**src/rtl/arb_pkg.sv**
```systemverilog
// Shared constants for the 4-way round-robin arbiter: FSM encodings, requester count and
// the all-released grant pattern.
package arb_pkg;

  localparam logic [1:0] ST_IDLE  = 2'd0;
  localparam logic [1:0] ST_GRANT = 2'd1;
  localparam logic [1:0] ST_GAP   = 2'd2;

  localparam int unsigned N_REQ = 4;

  localparam logic [3:0] GNT_NONE = 4'b1111;

  function automatic logic [3:0] onehot4(input logic [1:0] idx);
    logic [3:0] oh;
    oh      = 4'b0000;
    oh[idx] = 1'b1;
    return oh;
  endfunction

endpackage

```
**src/rtl/gnt_dec2_4n.sv**
```systemverilog
// Combinational 2-to-4 decoder with active-low enable and active-low outputs.
module gnt_dec2_4n
  import arb_pkg::*;
(
  input  logic [1:0] idx,
  input  logic       en_n,
  output logic [3:0] y_n
);

  always_comb begin
    y_n = GNT_NONE;
    if (!en_n) begin
      y_n[idx] = 1'b0;
    end
  end

endmodule

```
**src/rtl/rr_arb4_dec.sv**
```systemverilog
// Four-requester round-robin arbiter with registered active-low one-hot grants, a forced dead
// cycle between owners and optional hold-time preemption.
module rr_arb4_dec
  import arb_pkg::*;
#(
  parameter int MAX_HOLD = 16,
  parameter int CNT_W    = 5
) (
  input  logic       clk,
  input  logic       rst_n,
  input  logic       en_n,
  input  logic [3:0] req,
  output logic [3:0] gnt_n,
  output logic [1:0] gnt_idx,
  output logic       gnt_vld,
  output logic       preempt
);

  localparam logic [CNT_W-1:0] HOLD_LAST = CNT_W'((MAX_HOLD > 0) ? MAX_HOLD - 1 : 0);
  localparam logic [CNT_W-1:0] HOLD_MAX  = {CNT_W{1'b1}};

  logic [1:0]       state_q, state_d;
  logic [1:0]       last_q, last_d;
  logic [1:0]       idx_q, idx_d;
  logic [CNT_W-1:0] hold_cnt_q, hold_cnt_d;
  logic [3:0]       gnt_n_q, gnt_n_d;
  logic             preempt_q, preempt_d;

  logic [1:0] start;
  logic [7:0] req2;
  logic [3:0] rot;
  logic [1:0] pe;
  logic [1:0] winner;
  logic       arb_ok;
  logic       rel, dis, pre;
  logic       dec_en_n;

  // Rotate so that last+1 sits at bit 0, pick the lowest set bit, then rotate the index back.
  always_comb begin
    start = last_q + 2'd1;
    req2  = {req, req};
    rot   = req2[start +: 4];
    pe    = 2'd0;
    for (int j = 3; j >= 0; j--) begin
      if (rot[j]) begin
        pe = 2'(j);
      end
    end
    winner = start + pe;
    arb_ok = !en_n && (req != 4'b0000);
  end

  always_comb begin
    rel = !req[idx_q];
    dis = en_n;
    pre = (MAX_HOLD != 0) && (hold_cnt_q == HOLD_LAST) &&
          ((req & ~onehot4(idx_q)) != 4'b0000);
  end

  always_comb begin
    state_d    = state_q;
    last_d     = last_q;
    idx_d      = idx_q;
    hold_cnt_d = hold_cnt_q;
    preempt_d  = 1'b0;
    unique case (state_q)
      ST_GRANT: begin
        if (rel || dis || pre) begin
          state_d   = ST_GAP;
          last_d    = idx_q;
          // Release and disable win over the hold limit, so they never report a preemption.
          preempt_d = pre && !rel && !dis;
        end else if (hold_cnt_q != HOLD_MAX) begin
          hold_cnt_d = hold_cnt_q + CNT_W'(1);
        end
      end
      ST_GAP: begin
        if (arb_ok) begin
          state_d    = ST_GRANT;
          idx_d      = winner;
          hold_cnt_d = '0;
        end else begin
          state_d = ST_IDLE;
        end
      end
      default: begin
        if (arb_ok) begin
          state_d    = ST_GRANT;
          idx_d      = winner;
          hold_cnt_d = '0;
        end
      end
    endcase
  end

  assign dec_en_n = (state_d != ST_GRANT);

  gnt_dec2_4n u_dec (
    .idx  (idx_d),
    .en_n (dec_en_n),
    .y_n  (gnt_n_d)
  );

  always_ff @(posedge clk) begin
    if (!rst_n) begin
      state_q    <= ST_IDLE;
      last_q     <= 2'd3;
      idx_q      <= 2'd0;
      hold_cnt_q <= '0;
      gnt_n_q    <= GNT_NONE;
      preempt_q  <= 1'b0;
    end else begin
      state_q    <= state_d;
      last_q     <= last_d;
      idx_q      <= idx_d;
      hold_cnt_q <= hold_cnt_d;
      gnt_n_q    <= gnt_n_d;
      preempt_q  <= preempt_d;
    end
  end

  assign gnt_n   = gnt_n_q;
  assign gnt_idx = idx_q;
  assign gnt_vld = ~&gnt_n_q;
  assign preempt = preempt_q;

endmodule
```
**config.mk**
```make
export PLATFORM = ihp-sg13g2
export DESIGN_NAME = rr_arb4_dec
export DESIGN_NICKNAME = d
export VERILOG_FILES = /design/src/rtl/arb_pkg.sv /design/src/rtl/gnt_dec2_4n.sv /design/src/rtl/rr_arb4_dec.sv
export SDC_FILE = /design/constraint.sdc
export NUM_CORES = 1
export LEC_CHECK = 0
export BUFFER_PORTS_ARGS = -buffer_cell sg13g2_buf_1
export CAP_MARGIN = 20
export CELL_PAD_IN_SITES_DETAIL_PLACEMENT = 0
export CELL_PAD_IN_SITES_GLOBAL_PLACEMENT = 1
export CORE_UTILIZATION = 42
export CTS_BUF_LIST = sg13g2_buf_8
export DETAILED_ROUTE_END_ITERATION = 8
export GPL_ROUTABILITY_DRIVEN = 0
export PLACE_DENSITY_LB_ADDON = 0.12
export SETUP_SLACK_MARGIN = 0.2
export SYNTH_ARGS = -nofsm -noshare
export SYNTH_HDL_FRONTEND = slang
export SYNTH_SLANG_ARGS = --single-unit
```
**constraint.sdc**
```tcl
create_clock -name clk -period 1.35 [get_ports clk]
set_clock_uncertainty 0.2 [all_clocks]
set_input_delay 0.0675 -clock clk [delete_from_list [all_inputs] [get_ports clk]]
set_output_delay 0.0675 -clock clk [all_outputs]
set_load 0.005 [all_outputs]
```
# Yosys cells after proc, flatten, opt, wreduce, memory -nomap -nowiden
# Index checks and enable logic that the tools add are counted.
# Widths: inputs -> output; s select.
dict set report classes {
  n_addsub 3
  n_lt_le_gt_ge 4
  eq_ne 7
  shifts 1
  n_mux 20
  bitwise_logic 4
  reduce_logical 19
}
# op count
set ops {}
lappend ops {{$mux 5} 4}
lappend ops {{$mux 2} 8}
lappend ops {{$not 4->4} 2}
lappend ops {{$reduce_bool 4->1} 2}
lappend ops {{$shiftx 8x3->4} 1}
lappend ops {{$logic_and 1x1->1} 6}
lappend ops {{$lt 2x3->1 const B} 2}
lappend ops {{$reduce_and 3->1} 2}
lappend ops {{$add 5x1->5 const B} 1}
lappend ops {{$eq 5x4->1 const B} 1}
lappend ops {{$ne 5x5->1 const B} 1}
lappend ops {{$and 4x4->4} 1}
lappend ops {{$demux 1 s2} 2}
lappend ops {{$ge 2x1->1 const B} 2}
lappend ops {{$mux 1} 4}
lappend ops {{$ne 2x2->1 const B} 2}
lappend ops {{$pmux 2 s2} 1}
lappend ops {{$reduce_and 4->1} 1}
lappend ops {{$logic_not 1->1} 3}
lappend ops {{$add 2x1->2 const B} 1}
lappend ops {{$add 2x2->2} 1}
lappend ops {{$bmux 1 s2} 1}
lappend ops {{$eq 2x1->1 const B} 1}
lappend ops {{$eq 2x2->1 const B} 1}
lappend ops {{other kinds (6)} 7}
dict set report totals {
  register_bits 16
  inputBits 7
  output_inout_bits 8
  word_cells 64
}

# Logic depth before layout (Yosys ltp)
# Gate-level depths: netlist of the first run.
dict set report logic_depth {
  word_depth 14
  ltp_mapped 7
  mapped_depth_nobuf 6
}

# Hierarchy
# From an unflattened synthesis of the first run, not the netlist that was laid out.
dict set report hier_totals {
  cells_unflattened 113
  area_unflattened_um2 1785.3
}
# mod n_inst cells_per_inst area_each_um2 seq_area_each_um2
set modules_own_cells {}
lappend modules_own_cells {rr_arb4_dec 1 107 1732.7 783.8}
lappend modules_own_cells {gnt_dec2_4n 1 6 52.6 0.0}

# Least setup slack after synthesis of the first run
# Ideal clock, no wire load.
dict set report synth_timing {
  path_type {register to register}
  startpoint {reg idx_q[0] (netlist: gnt_idx[0])}
  endpoint {reg hold_cnt_q[3]}
  setup_time_ns 0.123
  t_arrival_ns 0.954
  required_ns 1.027
  path_slack_ns 0.073
  stages_incl_launch_ff 7
  n_path_buf 0
  period_less_slack_ns 1.277
  path_cell_list {dfrbpq_1 > mux4_1 > nand2b_2 > nor2_2 > nand4_1 > mux2_1 > nor2b_1}
}
dict set report synth_via {
  elab_chain_cells 11
  elab_cells_between_ends 16
  cone_classes {order compare: 2; eq/ne: 1; mux: 4; bitwise: 2; reduce/logical: 7}
}
# item line
set synth_rtl {}
lappend synth_rtl {{start: declaration} rr_arb4_dec.sv:24} ;# logic [1:0] idx_q, idx_d;
lappend synth_rtl {{start signal: assignment} rr_arb4_dec.sv:115} ;# idx_q <= idx_d;
lappend synth_rtl {{$lt 2x3->1 (implied by the code) or $ge 2x1->1 (tied branches)} arb_pkg.sv:16} ;# oh[idx] = 1'b1;
lappend synth_rtl {{$logic_and 1x1->1 (implied by the code)} arb_pkg.sv:16}
lappend synth_rtl {{$mux 1 (implied by the code)} arb_pkg.sv:16}
lappend synth_rtl {{$demux 1 s2} arb_pkg.sv:16}
lappend synth_rtl {{$not 4->4} rr_arb4_dec.sv:57} ;# ((req & ~onehot4(idx_q)) != 4'b0000);
lappend synth_rtl {{$and 4x4->4} rr_arb4_dec.sv:57}
lappend synth_rtl {{$reduce_bool 4->1} rr_arb4_dec.sv:57}
lappend synth_rtl {{$logic_and 1x1->1} rr_arb4_dec.sv:56} ;# pre = (MAX_HOLD != 0) && (hold_cnt_q == HOLD_LAST) &&
lappend synth_rtl {{$logic_or 1x1->1 (*)} rr_arb4_dec.sv:68} ;# if (rel || dis || pre) begin
lappend synth_rtl {{$ne 2x2->1 (no line) (*)} -}
lappend synth_rtl {{$reduce_and 3->1 (no line) (*)} -}
lappend synth_rtl {{end signal: assignment} rr_arb4_dec.sv:116} ;# hold_cnt_q <= hold_cnt_d;
lappend synth_rtl {{end: declaration} rr_arb4_dec.sv:25} ;# logic [CNT_W-1:0] hold_cnt_q, hold_cnt_d;
# Every way passes the cells marked *; elsewhere a longest branch is shown, timed or not. The select of a mux whose other input is x is not followed.
# A chain may end at the register's enable or synchronous reset.

# Worst setup path after layout of the first run
dict set report layout_timing {
  startpoint {reg idx_q[1] (netlist: gnt_idx[1])}
  endpoint {reg hold_cnt_q[2]}
}
# The elaborated chain is that of the path after synthesis.

==> implementation parameters, run 1 <==
Parameter                              Value

Floorplan
  Die Footprint    around 10,000 µm²
  Effective utilization at floorplan    45.5%
  I/O pins    15
  Well tap count    0
  X dimension of the die    approximately 100 µm
  Cell row count    16
  Core Footprint    roughly 4000 µm²
  Die Ht    between 100 and 150 µm

Global routing
  Global-route total usage across every layer    roughly 5.2%
  Grt Metal4 use    less than 1%
  Metal3 usage    under 10%
  Metal2 usage in global routing    ~15%
  Routing layer with the top usage in global route    Metal2
  Maximum number of pins on one net before global-route repair    9
  Wire length of the first global-routing pass    5.47 mm
  Overflow left after global routing    0
  Vias in the first global route    slightly above 900
  Initial antenna violation count    0

Drt
  Routed WL per cell    between 15 and 20 µm
  DRC violations left    0
  Metal2 WL    1.86 mm
  Residual antenna-violating net count after detailed routing    0
  Wirelength, routed    3.31 mm
  Total number of vias    924
  Metal4 WL    around 120 µm
  Drt pass-1 iters    4
  Routed wl Metal3    between 1 and 1.5 mm
  Vias per inst    ~5.5
  Iteration-0 DRC Markers    57

Timing
  Max-slew headroom at the worst pin    90.6%
  Final setup viols    0
  RSZ-0062 raised after global routing    yes
  Minimum period implied by the final worst setup slack    ~1.3 ns
  Worst-margin pin slew    0.235 ns
  Final number of max-transition violations    0
  Pins over their fanout limit    0
  Aggregate negative setup slack    0 ns
  Smallest setup slack after layout    between 0.05 and 0.06 ns
  Max Clk Rate    just under 0.8 GHz
  Final Hold Viols    0
  Post-route fraction of the period consumed by the critical path    95.8%
  Final hold slack    between 0.1 and 0.15 ns

Synth
  Post-synth top area share    43.9%
  Synth cell count leaders    sg13g2_dfrbpq_1 (16), sg13g2_o21ai_1 (13), sg13g2_a21oi_1 (10)
  Library cell with the largest summed area after synthesis    sg13g2_dfrbpq_1
  Synthesized flop and latch total    16
  Mean post-synth cell area    around 16 µm²
  Simple-gate portion of the synthesized area    roughly 29%
  Register area share after synthesis    between 40% and 50%
  Count of cell types in the netlist    30
  Synth Cell Area    1780 µm²
  Top FF cell, synth    sg13g2_dfrbpq_1
  Cell with the most instances after synthesis    sg13g2_dfrbpq_1
  Portion of netlist area occupied by mux cells    under 10%
  Fraction of synthesized cell area in xor and xnor cells    0%
  Combinational family with the most area after synthesis    simple AND/OR/NAND/NOR gates
  Largest cells by area after synthesis    sg13g2_dfrbpq_1 (44%), sg13g2_o21ai_1 (6.6%), sg13g2_a21oi_1 (5.1%)
  Yosys warnings    1
  Synth Instances    about 110
  Fraction of the mapped netlist area in compound gates    14.6%

Placed design
  HPWL Detailed    approximately 2.5 mm
  Cells after DPL    between 150 and 200
  DP Worst Slack    ~0.0061 ns
  I/O Buffers    14

Layout
  Register area    791 µm²
  Multi-input gate area in the final layout    920 µm²
  Antenna Cells    0
  Final instance count without filler cells    169
  Final cell utilization of the core    around three fifths
  Fill count    around 240
  Nets@finish    177
  Layout cell share with drive strength beyond 1    18.3%
  Area Growth Syn to Fin    29.4%

Power
  Switching power as a share of total power    between 10% and 20%
  Internal portion of total power    ~1000 µW
  Share of total power in sequential cells    a little over half
  Pwr per Cell Area    around 540 nW/µm²
  Worst IR Drop VDD    around 3.2 mV
  Net load switching power    around 240 µW
  Static leakage    0.108 µW
  Clk pwr share    approximately a third
  Portion of total power attributed to combinational logic    between 10% and 20%

Flow run
  Max-cap viol count    0

Clock network
  Cell chosen for the clock root    sg13g2_buf_8
  TritonCTS clock tree    done
  Clock slew at reported path FFs    approximately 0.02 ns
  Maximum count of clock buffers along a single path    2
  TritonCTS buffer count    5
  Clock Latency Late Sink    between 0.1 and 0.15 ns
  Clock tree sinks    16
  Number of H-tree branching levels    2

Worst hold path
  Worst min-delay path endpoint    hold_cnt_q[2]
  Min-Delay Path Depth    1
  Worst min-delay path startpoint    hold_cnt_q[2]
  Path class of the lowest-slack min-delay path    register to register

Setup path
  Nature of the critical path endpoint    register
  Critical Path Source Type    register
  Data arrival time of the critical path    1.11 ns
  Worst-case register-to-register setup slack    0.06 ns
  Critical register-to-register path startpoint    gnt_idx[1]
  Endpoint of the worst-slack reg-to-reg timing path    hold_cnt_q[2]
  Critical path type    register to register
  Worst reg2reg path depth    7
  Maximum fanout encountered on the critical timing path    5
  Critical path data required time    between 1 and 1.5 ns

Outcome
  Outcome    completed
[placed cells by master (no fill, tap or decap), drive strengths merged, types with 3 or more instances in the layout]
master,instances
nor2,11
nand3,4
inv,10
nand2b,5
tiehi,16
a21oi,11
nand4,3
and2,4
buf,42
mux2,3
nor3,8
nand2,6
o21ai,13
or2,4
dfrbpq,16
[routing by layer]
metal   share of wire, %  vias to the layer above
Metal5                 0                        -
Metal4               3.7                        0
Metal3                40                       21
Metal2                56                      395
Metal1                 -                      508
[worst max path at each step]
stage               cells after the start             to        from  slack (ns)
floorplan                               6  hold_cnt_q[3]  gnt_idx[0]        0.12
global placement                        8      last_q[1]      req[1]        0.04
detailed placement                      8       gnt_n[2]      req[0]       0.006
CTS                                     5       gnt_n[2]  gnt_idx[1]        0.08
global route                            7  hold_cnt_q[2]  gnt_idx[1]       0.003
finish                                  7  hold_cnt_q[2]  gnt_idx[1]        0.06
[power by group through the flow]
stage	Clock (µW)	Combinational [µW]	Sequential, µW
floorplan	0	94.7	672
global placement	0	136	673
detailed placement	0	139	674
CTS	421	152	669
global route	448	178	673
finish	410	160	670
[stage by stage]
| step | instance area [µm²] | total power [µW] |
|---|---|---|
| after CTS | 2260 | 1240 |
| after detailed placement | 2050 | 814 |
| after floorplan | 1910 | 767 |
| after global placement | 2050 | 809 |
| after global routing | 2310 | 1300 |
| final | 2310 | 1240 |
[logic make-up (layout without fill, tap and decap cells)]
| logic type | Yosys count | count (layout) |
|---|---|---|
| and+or+nand+nor | 53 | 53 |
| AOI/OAI and AO/OA | 27 | 27 |
| DFF | 16 | 16 |
| buffers and inverters | 11 | 53 |
| muxes | 4 | 4 |
| other | 1 | 16 |
[flip-flops by register name (all words and copies together) (netlist names)]
name	cells
gnt_idx	2
hold_cnt_q	5
state_q	2
gnt_n	4
last_q	2
preempt	1
[layout make-up]
type,instances,share of cell area (%)
clock buffer,5,5.11
clock inverter,1,0.236
inverter,9,2.20
multi-input combinational,84,39.9
sequential,16,34.3
tie,16,5.03
timing repair buffer,38,13.3
[timing repair]
item                                    CTS  global route
endpoints found under the setup margin   14            16
endpoints found under the hold margin     3             0
pin swaps                                 9             7
hold buffers                              1             0
setup buffers                             6             5
resized for setup                         5             6
[critical path: stages (launching register included)]
cell,delay (ns)
sg13g2_dfrbpq_2,0.21
sg13g2_mux2_1,0.18
sg13g2_nor4_2,0.11
sg13g2_buf_1,0.10
sg13g2_or2_1,0.10
sg13g2_a21oi_2,0.09
sg13g2_nor3_2,0.11
sg13g2_a21oi_1,0.07
No activity file was read; power rests on OpenSTA's default activity.
==> run 2: changes to the inputs <==
--- a/config.mk
+++ b/config.mk
@@ -5,13 +5,13 @@
 export SDC_FILE = /design/constraint.sdc
 export NUM_CORES = 1
 export LEC_CHECK = 0
-export BUFFER_PORTS_ARGS = -buffer_cell sg13g2_buf_1
 export CAP_MARGIN = 20
 export CELL_PAD_IN_SITES_DETAIL_PLACEMENT = 0
 export CELL_PAD_IN_SITES_GLOBAL_PLACEMENT = 1
-export CORE_UTILIZATION = 42
+export CORE_UTILIZATION = 45
 export CTS_BUF_LIST = sg13g2_buf_8
 export DETAILED_ROUTE_END_ITERATION = 8
+export DONT_BUFFER_PORTS = 1
 export GPL_ROUTABILITY_DRIVEN = 0
 export PLACE_DENSITY_LB_ADDON = 0.12
 export SETUP_SLACK_MARGIN = 0.2
==> constraint.sdc (replaced) <==
create_clock -name clk -period 1.35 [get_ports clk]
set_clock_uncertainty 0.2 [all_clocks]
set_input_delay 0.135 -clock clk [delete_from_list [all_inputs] [get_ports clk]]
set_output_delay 0.135 -clock clk [all_outputs]
set_load 0.005 [all_outputs]
==> run 2 against run 1 <==
Net effect: register-to-register slack about the same; fmax up 0.77%; design area down 2.8%; critical endpoint is now gnt_n[2]; highest routed layer unchanged; die area down 4.4%; sequential share of layout area up 1.1 points; first-iteration DRC count up 26%; global-route usage down 0.16 points; wire length down 1.6%; largest cell class unchanged; combinational power down 12%; sequential power about the same; non-clock buffer count down 14.
==> implementation parameters, run 2 (synthesis results as in run 1) <==
Parameter                              Value

Outcome
  Outcome    completed

Clock network
  TritonCTS clock tree    done
  Clock Latency Late Sink    0.14 ns (about the same)
  Clock tree sinks    16 (unchanged)
  Maximum count of clock buffers along a single path    2 (unchanged)
  Clock slew at reported path FFs    0.03 ns (about the same)
  TritonCTS buffer count    5 (unchanged)
  Cell chosen for the clock root    sg13g2_buf_8
  Number of H-tree branching levels    2 (unchanged)

Power
  Worst IR Drop VDD    3.75 mV (+17%)
  Static leakage    0.105 µW (-3.7%)
  Pwr per Cell Area    550 nW/µm² (+2.4%)

Placed design
  HPWL Detailed    2.26 mm (-11%)
  Post-placement cell area    1870 µm² (-8.6%)
  DP Worst Slack    0.0434 ns (+0.0373 ns)
  I/O Buffers    0 (-14)

Setup path
  Critical Path Source Type    register
  Nature of the critical path endpoint    register
  Data arrival time of the critical path    1.10 ns (about the same)
  Worst-case register-to-register setup slack    0.07 ns (about the same)
  Critical register-to-register path startpoint    gnt_idx[1]
  Critical path data required time    1.16 ns (about the same)
  Maximum fanout encountered on the critical timing path    7 (+2)
  Crit path launch    gnt_idx[1]
  Critical path type    register to register

Floorplan
  Cell row count    16 (unchanged)
  Core Footprint    3770 µm² (-3.7%)
  Effective utilization at floorplan    47.3% (+1.8 points)
  Die Ht    98.0 µm (-2.2%)
  I/O pins    15 (unchanged)
  X dimension of the die    98.0 µm (-2.2%)
  Die Footprint    9600 µm² (-4.4%)
  Well tap count    0 (unchanged)

Timing
  Final number of max-transition violations    0 (unchanged)
  Minimum period implied by the final worst setup slack    1.28 ns (-0.00990 ns)
  RSZ-0062 raised after global routing    yes
  Max Clk Rate    0.779 GHz (+0.77%)
  Post-route fraction of the period consumed by the critical path    95.1% (-0.73 points)
  Worst-margin pin slew    0.213 ns (-0.0215 ns)
  Smallest setup slack after layout    0.0663 ns (+0.00990 ns)
  Final setup viols    0 (unchanged)
  Pins over their fanout limit    0 (unchanged)
  Max-slew headroom at the worst pin    91.5% (+0.86 points)
  Final Hold Viols    0 (unchanged)
  Final hold slack    0.0313 ns (-0.0780 ns)

Global routing
  Maximum number of pins on one net before global-route repair    11 (+2)
  Metal3 usage    7.46% (+0.42 points)
  Global-route total usage across every layer    5.06% (-0.16 points)
  Metal2 usage in global routing    13.6% (-1.1 points)
  Overflow left after global routing    0 (unchanged)
  Wire length of the first global-routing pass    5.25 mm (-4.1%)
  Initial antenna violation count    0 (unchanged)
  Grt Metal4 use    0% (-0.15 points)
  Routing layer with the top usage in global route    Metal2
  Vias in the first global route    880 (-3.7%)

Layout
  Layout cell share with drive strength beyond 1    22.3% (+3.9 points)
  Leading cell types in the layout, fill and taps excluded    sg13g2_buf_1 (20), sg13g2_tiehi (16), sg13g2_o21ai_1 (13)
  Final cell utilization of the core    59.5% (+0.58 points)
  Area Growth Syn to Fin    25.8%
  Final cell area excluding filler cells    2240 µm² (-2.8%)
  Register area    793 µm² (+0.23%)
  Commonest non-fill, non-tap cell in the layout    sg13g2_buf_1
  Nets@finish    163 (-7.9%)
  Number of flip-flops under the largest register name    5 (unchanged)
  Multi-input gate area in the final layout    951 µm² (+3.4%)
  Antenna Cells    0 (unchanged)
  Fill count    216 (-9.2%)
  Register with the most flip-flops    hold_cnt_q

Drt
  Residual antenna-violating net count after detailed routing    0 (unchanged)
  DRC violations left    0 (unchanged)
  Drt pass-1 iters    4 (unchanged)
  Vias per inst    5.81 (+6.2%)
  Total number of vias    912 (-1.3%)
  Routed WL per cell    20.8 µm (+5.9%)
  Wirelength, routed    3.26 mm (-1.6%)
  Iteration-0 DRC Markers    72 (+26%)

Flow run
  Max-cap viol count    0 (unchanged)

Worst hold path
  Path class of the lowest-slack min-delay path    primary input to register
  Worst min-delay path startpoint    rst_n
[run 2: changes by cell type in the layout (fill, tap and decap cells not counted), moves of 2 or more]
| cell | delta |
|---|---|
| sg13g2_nor2_2 | +2 |
| sg13g2_buf_1 | -13 |
| sg13g2_nor3_2 | +3 |
| sg13g2_nor3_1 | -3 |
| sg13g2_inv_1 | +2 |
| sg13g2_nor2_1 | -2 |
[run 2: final timing paths]
path                   endpoint  depth (start not counted)
setup / recovery       gnt_n[2]                          5
hold / removal         gnt_n[1]                          3
setup reg to reg       gnt_n[2]                          5
hold reg to reg   hold_cnt_q[2]                          1
[run 2: final cells by class]
type	count	share of cell area, %
Timing Repair Buffer	24	8.73
Sequential cell	16	35.3
Clock inverter	3	0.728
Inverter	9	2.43
Clock buffer	5	5.25
Tie cell	16	5.17
Multi-Input combinational cell	84	42.4
[run 2: per-layer routing]
layer   part of all wire (%)  wire length [µm]
Metal3                    39              1270
Metal2                    59              1910
Metal5                     0                 0
Metal4                   2.4                78
[run 2: report_power, final]
part | total, µW | switching, µW | internal [µW]
sequential | 671 | 15.8 | 655
combinational | 141 | 75.6 | 65.8
clock | 423 | 144 | 279
[run 2: through the flow]
step / instances / power, µW / setup TNS (ns)
CTS: 147 / 1220 / 0
detailed placement: 129 / 781 / 0
global placement: 129 / 781 / 0
floorplan: 127 / 767 / 0
global route: 157 / 1280 / -0.0116
finish: 157 / 1240 / 0
[run 2: what timing repair did]
item	4_1_cts	5_1_grt
resized for setup	8	9
setup buffers	8	10
hold endpoints to repair	8	0
endpoints found under the setup margin	14	16
hold buffers	2	0
pin swaps	8	13
[run 2: critical path, stage by stage (launching register included)]
cell             delay (ns)
sg13g2_dfrbpq_2        0.23
sg13g2_mux2_1          0.19
sg13g2_nor4_2          0.11
sg13g2_or4_1           0.14
sg13g2_a21oi_2         0.12
sg13g2_or4_1           0.18
==> run 3: changes to the inputs <==
--- a/config.mk
+++ b/config.mk
@@ -13,6 +13,7 @@
 export DETAILED_ROUTE_END_ITERATION = 8
 export DONT_BUFFER_PORTS = 1
 export GPL_ROUTABILITY_DRIVEN = 0
+export MAX_ROUTING_LAYER = Metal4
 export PLACE_DENSITY_LB_ADDON = 0.12
 export SETUP_SLACK_MARGIN = 0.2
 export SYNTH_ARGS = -nofsm -noshare
==> run 3 against run 2 <==
Net effect: utilization unchanged; highest routed layer unchanged; total power about the same; count of clock-buffer cells in the layout unchanged; largest cell class unchanged.
==> implementation parameters, run 3 (synthesis results as in run 1) <==
Parameter                              Value

Outcome
  Outcome    completed

Layout
  Nets@finish    163 (unchanged)
  Commonest non-fill, non-tap cell in the layout    sg13g2_buf_1
  Final cell area excluding filler cells    2240 µm² (unchanged)
  Area Growth Syn to Fin    25.8% (unchanged)
  Leading cell types in the layout, fill and taps excluded    sg13g2_buf_1 (20), sg13g2_tiehi (16), sg13g2_o21ai_1 (13)
  Antenna Cells    0 (unchanged)
  Final instance count without filler cells    157 (unchanged)
  Number of flip-flops under the largest register name    5 (unchanged)
  Register with the most flip-flops    hold_cnt_q
  Layout cell share with drive strength beyond 1    22.3% (unchanged)

Setup path
  Nature of the critical path endpoint    register
  Maximum fanout encountered on the critical timing path    7 (unchanged)
  Critical Path Source Type    register
  Critical path data required time    1.17 ns (about the same)
  Crit path launch    gnt_idx[1]
  Data arrival time of the critical path    1.10 ns (about the same)
  Worst reg2reg path depth    5 (unchanged)
  Endpoint of the worst-slack reg-to-reg timing path    gnt_n[2]
  Worst-case register-to-register setup slack    0.07 ns (about the same)
  Crit path capture    gnt_n[2]
  Critical path type    register to register
  Critical register-to-register path startpoint    gnt_idx[1]

Timing
  RSZ-0062 raised after global routing    yes
  Max-slew headroom at the worst pin    91.6% (about the same)
  Final Hold Viols    0 (unchanged)
  Aggregate negative setup slack    0 ns (unchanged)
  Minimum period implied by the final worst setup slack    1.28 ns (-0.00419 ns)
  Post-route fraction of the period consumed by the critical path    94.8% (-0.31 points)
  Final setup viols    0 (unchanged)
  Worst-margin pin slew    0.211 ns (-0.00206 ns)
  Final number of max-transition violations    0 (unchanged)
  Pins over their fanout limit    0 (unchanged)
  Max Clk Rate    0.782 GHz (+0.33%)

Global routing
  Metal2 usage in global routing    13.6% (unchanged)
  Metal3 usage    7.46% (unchanged)
  Global-route total usage across every layer    7.06% (+2.0 points)
  Maximum number of pins on one net before global-route repair    11 (unchanged)
  Initial antenna violation count    0 (unchanged)
  Wire length of the first global-routing pass    5.26 mm (+0.29%)
  Overflow left after global routing    0 (unchanged)
  Vias in the first global route    891 (+1.3%)
  Routing layer with the top usage in global route    Metal2
  Grt Metal4 use    0% (unchanged)

Placed design
  HPWL Detailed    2.26 mm (unchanged)
  Post-placement cell area    1870 µm² (unchanged)
  Cells after DPL    129 (unchanged)
  I/O Buffers    0 (unchanged)

Drt
  Metal2 WL    1.80 mm (-5.8%)
  Routed WL per cell    20.6 µm (-0.55%)
  Total number of vias    933 (+2.3%)
  Wirelength, routed    3.24 mm (-0.55%)
  DRC violations left    0 (unchanged)
  Residual antenna-violating net count after detailed routing    0 (unchanged)
  Iteration-0 DRC Markers    69 (-4.2%)
  Routed wl Metal3    1.30 mm (+2.1%)
  Metal4 WL    145 µm (+86%)
  Vias per inst    5.94 (+2.3%)
  Drt pass-1 iters    4 (unchanged)

Floorplan
  Effective utilization at floorplan    47.3% (unchanged)
  Cell row count    16 (unchanged)
  Well tap count    0 (unchanged)
  Core Footprint    3770 µm² (unchanged)
  X dimension of the die    98.0 µm (unchanged)
  Die Ht    98.0 µm (unchanged)
  Die Footprint    9600 µm² (unchanged)
  I/O pins    15 (unchanged)

Clock network
  Number of H-tree branching levels    2 (unchanged)
  TritonCTS buffer count    5 (unchanged)
  Clock Latency Late Sink    0.14 ns (about the same)
  TritonCTS clock tree    done
  Clock tree sinks    16 (unchanged)
  Cell chosen for the clock root    sg13g2_buf_8
  Maximum count of clock buffers along a single path    2 (unchanged)
  Clock slew at reported path FFs    0.03 ns (about the same)

Power
  Pwr per Cell Area    551 nW/µm² (about the same)
  Worst IR Drop VDD    3.75 mV (-0.16%)
  Static leakage    0.105 µW (unchanged)

Worst hold path
  Path class of the lowest-slack min-delay path    primary input to register

Flow run
  Max-cap viol count    0 (unchanged)
-- run 3: cell counts in the layout (fill, tap and decap cells not counted) --
No cell type changed its count.
-- run 3: area by class of cell --
type	count	area [µm²]
tie cells	16	116
inverters	9	54.4
flip-flops and latches	16	793
clock buffers	5	118
clock inverters	3	16.3
multi-input cells	84	951
fillers	216	1530
repair buffers	24	196
-- run 3: worst min path at each step --
| stage | end | from | depth (start not counted) | slack [ns] |
|---|---|---|---|---|
| 3_5_place_dp | gnt_idx[0] | rst_n | 1 | 0.03 |
| 5_1_grt | gnt_n[1] | rst_n | 3 | 0.06 |
| 3_3_place_gp | gnt_idx[0] | rst_n | 1 | 0.03 |
| 4_1_cts | gnt_n[0] | rst_n | 3 | 0.04 |
| 2_1_floorplan | gnt_idx[0] | rst_n | 1 | 0.02 |
| 6_report | gnt_n[1] | rst_n | 3 | 0.03 |
-- run 3: routing by layer --
metal	share of wire, %	vias to the layer above
Metal1	-	478
Metal2	56	420
Metal3	40	35
Metal4	4.5	0
Metal5	0	-
-- run 3: worst max-delay path: stages (launching register included) --
cell	delay (ns)
sg13g2_dfrbpq_2	0.22
sg13g2_mux2_1	0.19
sg13g2_nor4_2	0.11
sg13g2_or4_1	0.14
sg13g2_a21oi_2	0.12
sg13g2_or4_1	0.18
-- run 3: where the power goes --
part | switching (µW) | internal (µW)
clock network | 145 | 279
logic | 75.3 | 65.8
registers | 15.7 | 655
total | 236 | 1000
-- run 3: timing repair --
action                                  in CTS  in global routing
hold endpoints to repair                     8                  0
resized for setup                            8                  9
endpoints found under the setup margin      14                 16
setup buffers                                8                 10
hold buffers                                 2                  0
pin swaps                                    8                 13
-- run 3: per-stage QoR --
| step | hold slack (ns) | util (%) | power [µW] | setup slack (ns) |
|---|---|---|---|---|
| after global placement | 0.0255 | 49.7 | 781 | 0.0451 |
| after CTS | 0.0385 | 56.6 | 1220 | 0.0627 |
| after global routing | 0.0552 | 59.5 | 1280 | -0.00907 |
| after detailed placement | 0.0271 | 49.7 | 781 | 0.0434 |
| final | 0.0298 | 59.5 | 1240 | 0.0705 |
| after floorplan | 0.0215 | - | 767 | 0.119 |
